`config.mk`:
```
export PLATFORM = ihp-sg13g2
export DESIGN_NAME = clock_ratio_meter
export DESIGN_NICKNAME = d
export VERILOG_FILES = /design/src/rtl/clock_div_pkg.sv /design/src/rtl/clock_edge_detect.sv /design/src/rtl/clock_ratio_meter.sv
export SDC_FILE = /design/constraint.sdc
export NUM_CORES = 1
export LEC_CHECK = 0
export BUFFER_PORTS_ARGS = -buffer_cell sg13g2_buf_1
export CAP_MARGIN = 15
export CORE_MARGIN = 20
export CORE_UTILIZATION = 40
export CTS_CLUSTER_SIZE = 7
export DETAILED_ROUTE_END_ITERATION = 7
export GPL_TIMING_DRIVEN = 0
export SYNTH_ARGS = -nofsm -noshare
export SYNTH_HDL_FRONTEND = slang
export SYNTH_HIERARCHICAL = 1
export SYNTH_SLANG_ARGS = --single-unit
```
`constraint.sdc`:
```
create_clock -name clk -period 2.1 [get_ports clk]
set_input_delay 0.42 -clock clk [delete_from_list [all_inputs] [get_ports clk]]
set_output_delay 0.42 -clock clk [all_outputs]
set_load 0.02 [all_outputs]
```
`src/rtl/clock_div_pkg.sv`:
```
// clock_div_pkg: shared FSM state type and default widths for divider-side logic.
package clock_div_pkg;
  typedef enum logic [1:0] {IDLE, HIGH, LOW} state_t;
  localparam int DIV_W = 8;
  localparam int CNT_W = 9;
  localparam int TIMEOUT_CYC = 1024;
endpackage

```
`src/rtl/clock_edge_detect.sv`:
```
// clock_edge_detect: samples clock_in into clk and flags its rising/falling edges.
// Define INPUT_SYNC_EN to insert a 2-flop synchronizer ahead of the sample register.
module clock_edge_detect (
  input  logic clk,
  input  logic rst,
  input  logic clock_in,
  output logic s,
  output logic rise,
  output logic fall
);
  logic p;
`ifdef INPUT_SYNC_EN
  logic [1:0] sync;
  always_ff @(posedge clk or posedge rst)
    if (rst) begin
      sync <= '0;
      s <= 1'b0;
      p <= 1'b0;
    end else begin
      sync <= {sync[0], clock_in};
      s <= sync[1];
      p <= s;
    end
`else
  always_ff @(posedge clk or posedge rst)
    if (rst) begin
      s <= 1'b0;
      p <= 1'b0;
    end else begin
      s <= clock_in;
      p <= s;
    end
`endif
  assign rise = s & ~p;
  assign fall = ~s & p;
endmodule

```
`src/rtl/clock_ratio_meter.sv`:
```
// clock_ratio_meter: measures high/low/period of a divided clock in clk cycles, with lock and stall status.
// Define INPUT_SYNC_EN when clock_in is asynchronous to clk (adds 2 cycles of latency).
module clock_ratio_meter #(
  parameter int CNT_W = clock_div_pkg::CNT_W,
  parameter int LOCK_CNT = 4,
  parameter int TIMEOUT_CYC = clock_div_pkg::TIMEOUT_CYC
) (
  input  logic             clk,
  input  logic             rst,
  input  logic             clock_in,
  output logic [CNT_W-1:0] high_out,
  output logic [CNT_W-1:0] low_out,
  output logic [CNT_W:0]   period_out,
  output logic             ovf_out,
  output logic             meas_valid,
  output logic             locked,
  output logic             stalled
);
  import clock_div_pkg::*;
  localparam logic [CNT_W-1:0] MAX = '1;
  localparam int IW = $clog2(TIMEOUT_CYC + 1);
  localparam int MW = $clog2(LOCK_CNT + 1);
  state_t state, state_d;
  logic [CNT_W-1:0] hi_cnt, lo_cnt;
  logic [CNT_W:0] period_d;
  logic [IW-1:0] idle_cnt;
  logic [MW-1:0] match_cnt, match_d;
  logic ovf, s, rise, fall, any_edge, timeout, publish;
  clock_edge_detect u_edge (
    .clk(clk),
    .rst(rst),
    .clock_in(clock_in),
    .s(s),
    .rise(rise),
    .fall(fall)
  );
  assign any_edge = rise | fall;
  assign timeout = !any_edge && idle_cnt == IW'(TIMEOUT_CYC - 1);
  assign publish = state == LOW && rise;
  assign period_d = {1'b0, hi_cnt} + {1'b0, lo_cnt};
  always_comb begin
    state_d = timeout ? IDLE : rise ? HIGH : (fall && state == HIGH) ? LOW : state;
    match_d = (ovf || match_cnt == '0 || period_d != period_out) ? MW'(1) :
              match_cnt == MW'(LOCK_CNT) ? match_cnt : match_cnt + MW'(1);
  end
  always_ff @(posedge clk or posedge rst)
    if (rst) begin
      state <= IDLE;
      hi_cnt <= '0;
      lo_cnt <= '0;
      ovf <= 1'b0;
      idle_cnt <= '0;
      match_cnt <= '0;
      high_out <= '0;
      low_out <= '0;
      period_out <= '0;
      ovf_out <= 1'b0;
      meas_valid <= 1'b0;
      locked <= 1'b0;
      stalled <= 1'b0;
    end else begin
      state <= state_d;
      meas_valid <= publish;
      // idle_cnt parks at TIMEOUT_CYC so a stall fires only once per quiet spell
      idle_cnt <= any_edge ? '0 : idle_cnt == IW'(TIMEOUT_CYC) ? idle_cnt : idle_cnt + IW'(1);
      if (timeout) begin
        stalled <= 1'b1;
        locked <= 1'b0;
        match_cnt <= '0;
      end else if (rise) stalled <= 1'b0;
      if (publish) begin
        high_out <= hi_cnt;
        low_out <= lo_cnt;
        period_out <= period_d;
        ovf_out <= ovf;
        match_cnt <= match_d;
        locked <= !ovf && match_d == MW'(LOCK_CNT);
      end
      if (state_d == IDLE) begin
        hi_cnt <= '0;
        lo_cnt <= '0;
        ovf <= 1'b0;
      end else if (rise) begin
        hi_cnt <= CNT_W'(1);
        ovf <= 1'b0;
      end else if (state == HIGH && fall) lo_cnt <= CNT_W'(1);
      else if (state == HIGH && s) begin
        if (hi_cnt == MAX) ovf <= 1'b1;
        else hi_cnt <= hi_cnt + CNT_W'(1);
      end else if (state == LOW && !s) begin
        if (lo_cnt == MAX) ovf <= 1'b1;
        else lo_cnt <= lo_cnt + CNT_W'(1);
      end
    end
endmodule

```
==> results.txt <==
----------------------------------------------------
[Status]
  Outcome ... complete, but fails checks
  Violated checks ... max-fanout violations

[Min path]
  Hold path startpoint ... clock_in
  Cells on Worst Hold Path ... 1
  Endpoint, Worst Hold ... u_edge/s
  Worst Hold Class ... in2reg

[Clock network]
  Clock slew at the register clock pins of the worst setup and hold paths ... about 0.030 ns
  TritonCTS clock tree ... built
  Clock tree sinks ... approximately 70
  CTS Buf Count ... 17
  Clock tree root driver cell ... buf_4
  CTS hold repair buffers ... 0
  CTS HTree Levels ... 4
  Clock network latency to the later pin of the worst-skew pair ... roughly 0.33 ns
  Clock buffer depth ... 2

[Placed design]
  IO Port Bufs ... 34
  Weighted congestion reported at the end of routability-driven placement ... between 0.4 and 0.5
  Placed instance area ... approximately 7400 sq um
  DP Worst Slack ... around 0.047 ns
  Detail Placement HPWL ... 10,470 um

[Yosys]
  Warnings from Yosys ... 4
  Count of cell types in the netlist ... 29
  Share of synthesized area occupied by flip-flops and latches ... 0.4849
  Library cell occupying the most area in the post-synthesis netlist ... dfrbpq_1
  Post-synth design cell area ... between 6000 and 7000 sq um
  Synth Net Count ... 434
  Top post-synthesis cells by area ... dfrbpq_1, o21ai_1, nand2_1
  Number of register bits inferred by synthesis ... roughly 70
  Synthesized area per cell ... around 16 sq um
  Area share of the largest cell type after synthesis ... 0.4849
  Gate count after technology mapping ... about 430
  Primary flip-flop cell chosen by synthesis mapping ... dfrbpq_1

[STA]
  Share of the clock period used by the worst path ... 0.9104
  Fin Clk Skew ... between 0.004 and 0.005 ns
  Achievable Freq ... roughly 0.52 GHz
  PnR worst setup slack ... ~0.19 ns
  Transition time of the tightest slew-check pin ... 0.2569 ns
  Slew Limit Headroom ... 0.8975
  Setup repair after global routing missed its margin ... no
  Total of endpoints with negative setup slack in the final report ... 0
  Final hold violation count ... 0
  Max-fanout violation count ... 1
  Max-slew violations ... 0
  Min cycle time layout ... 1.912 ns

[Global route]
  Global-route usage over all layers ... 0.06521
  Largest net degree at the start of global routing ... 17
  Remaining global-route overflow ... 0
  Antenna violations before repair ... 0
  Vias in the first global route ... 3,232
  Wire length of the first global-routing pass ... 21,410 um

[Floorplanning]
  Initial Util ... 0.4124
  Die footprint ... ~30,000 sq um
  Core footprint ... about 17,000 sq um
  Top-level port count ... 35
  Vert. Die Dim ... between 150 and 200 um
  Inserted tap cell count ... 0
  Number of cell rows ... 34
  Die X ... roughly 170 um

[Final layout]
  Finished Cell Area ... ~7900 sq um
  Util after Layout ... 0.4698
  Number of antenna cells inserted ... 0
  Number of nets at the end of the flow ... approximately 520
  Area grow syn2layout ... 13.93%
  Most frequent cells in the layout ... buf_1, dfrbpq_1, nand2_1
  Leading cell type in the layout, fill and taps excluded ... buf_1
  Filler instances ... 1,024
  Share of cells above drive strength 1 ... 0.05123

[Setup path]
  Slowest stage cell, crit path ... nand4_1
  Kind of end point of the critical path ... flip-flop
  Worst path cell trace ... and4_1, buf_2, and4_1, nand4_1, o21ai_1, nor2_1, nor3_2, nand4_1, o21ai_1
  Arrival time of data at the critical path endpoint ... 2.11 ns
  Critical path's largest stage delay ... 0.24 ns
  Register-to-register setup slack ... 0.19 ns
  Maximum fanout along the worst path ... 6
  Endpoint of the worst-slack reg-to-reg timing path ... lo_cnt[6]
  Req. time, crit path ... approximately 2.3 ns
  Worst r2r src ... idle_cnt[2]
  Startpoint types ... flip-flop
  Category of the critical setup timing path ... reg2reg
  Depth of the most critical reg-to-reg path ... 9

[Power]
  Maximum VDD drop ... roughly 4 mV
  Leakage power of the design ... ~590 nW
  Total design power ... ~0.0036 W
  Power per unit of standard cell area ... ~450 nW/um^2

[Drt]
  Routed wire length per instance ... roughly 26 um
  Metal2 routed wirelength after detailed routing ... between 7000 and 8000 um
  Number of nets still failing antenna checks after routing ... 0
  Average vias per placed instance ... 6.307
  DRT Wirelength ... ~14,000 um
  Metal3 WL post-DR ... roughly 5700 um
  Via total after detailed routing ... ~3,300
  Residual DRC count ... 0
  Iter 0 DRT Violations ... ~210
  Highest Signal Layer ... Metal4
  Detailed-routed wire length on Metal4 ... approximately 620 um
  First-pass iteration count of the detailed router ... 5

[Flow run]
  Number of max-cap violations ... 0

----------------------------------------------------
-- per-layer routing --
layer | vias to the layer above | global-route usage
Metal1 | 1708 | -
Metal2 | 1520 | 0.1725
Metal3 | 96 | 0.09709
Metal4 | 0 | 0
Metal5 | - | 0
-- per-stage QoR --
step                hold WS (ns)  cells  setup TNS (ns)
finish                    0.1682    527               0
global route              0.1323    527               0
CTS                       0.1560    525               0
detailed placement        0.2438    497               0
global placement          0.2414    465          -14.13
floorplan                 0.2197    431               0
-- cells in the mapped netlist, drive strengths merged (3+ instances only) --
cell	n
and4	6
nor4	6
o21ai	38
inv	14
nand4	9
xor2	18
xnor2	22
nand3b	6
or2	4
nor2	41
dfrbpq	69
a21o	9
nor2b	5
mux2	18
or3	4
nand2b	11
a22oi	8
buf	36
and2	5
nand3	21
a21oi	12
nand2	47
nor3	15
a221oi	3
-- registers in the layout, summed over array words and instances (netlist names), 2 cells and up --
signal,flops
hi_cnt,9
high_out,9
idle_cnt,11
lo_cnt,9
low_out,9
match_cnt,3
period_out,10
state,2
-- area by class of cell --
class | count | area, sq um | area share
flip-flops and latches | 69 | 3380 | 0.4256
multi-input cells | 312 | 3271 | 0.4119
repair buffers | 68 | 495.3 | 0.06237
clock buffers | 17 | 391.9 | 0.04935
plain buffers | 36 | 266.7 | 0.03358
inverters | 14 | 76.20 | 0.009596
clock inverters | 11 | 59.88 | 0.007539
-- kinds of logic after synthesis --
logic type / share of synthesized area
AND/OR/NAND/NOR: 0.2356
AO/OA/AOI/OAI: 0.1002
flip-flops: 0.4849
buffers and inverters: 0.04920
XOR/XNOR: 0.08329
multiplexers: 0.04685
-- how the worst max path moves through the flow --
stage	startpoint	end	slack, ns	cells past startpoint
after floorplan	rst	hi_cnt[0]	0.30	1
after global placement	rst	period_out[6]	-0.23	2
after detailed placement	idle_cnt[2]	lo_cnt[0]	0.05	10
after CTS	idle_cnt[2]	lo_cnt[0]	0.04	10
after global routing	u_edge/s	ovf_out	0.01	9
final	idle_cnt[2]	lo_cnt[6]	0.19	9
-- repair_timing --
| action | CTS | global route |
|---|---|---|
| resized for setup | 0 | 5 |
| setup buffers | 0 | 2 |
| endpoints found under the setup margin | 0 | 8 |
-- worst max-delay path: cells and delay by family, from the launching register on --
family | cells | cell delay (ns)
AND/OR/NAND/NOR | 6 | 1.13
AO/OA/AOI/OAI | 2 | 0.34
flip-flops | 1 | 0.22
buffers and inverters | 1 | 0.09
-- where the power goes --
group	internal, W	switching [W]
combinational	0.000232	0.000362
sequential	0.00196	0.0000543
clock	0.000589	0.000379
No activity file was read; power rests on OpenSTA's default activity.
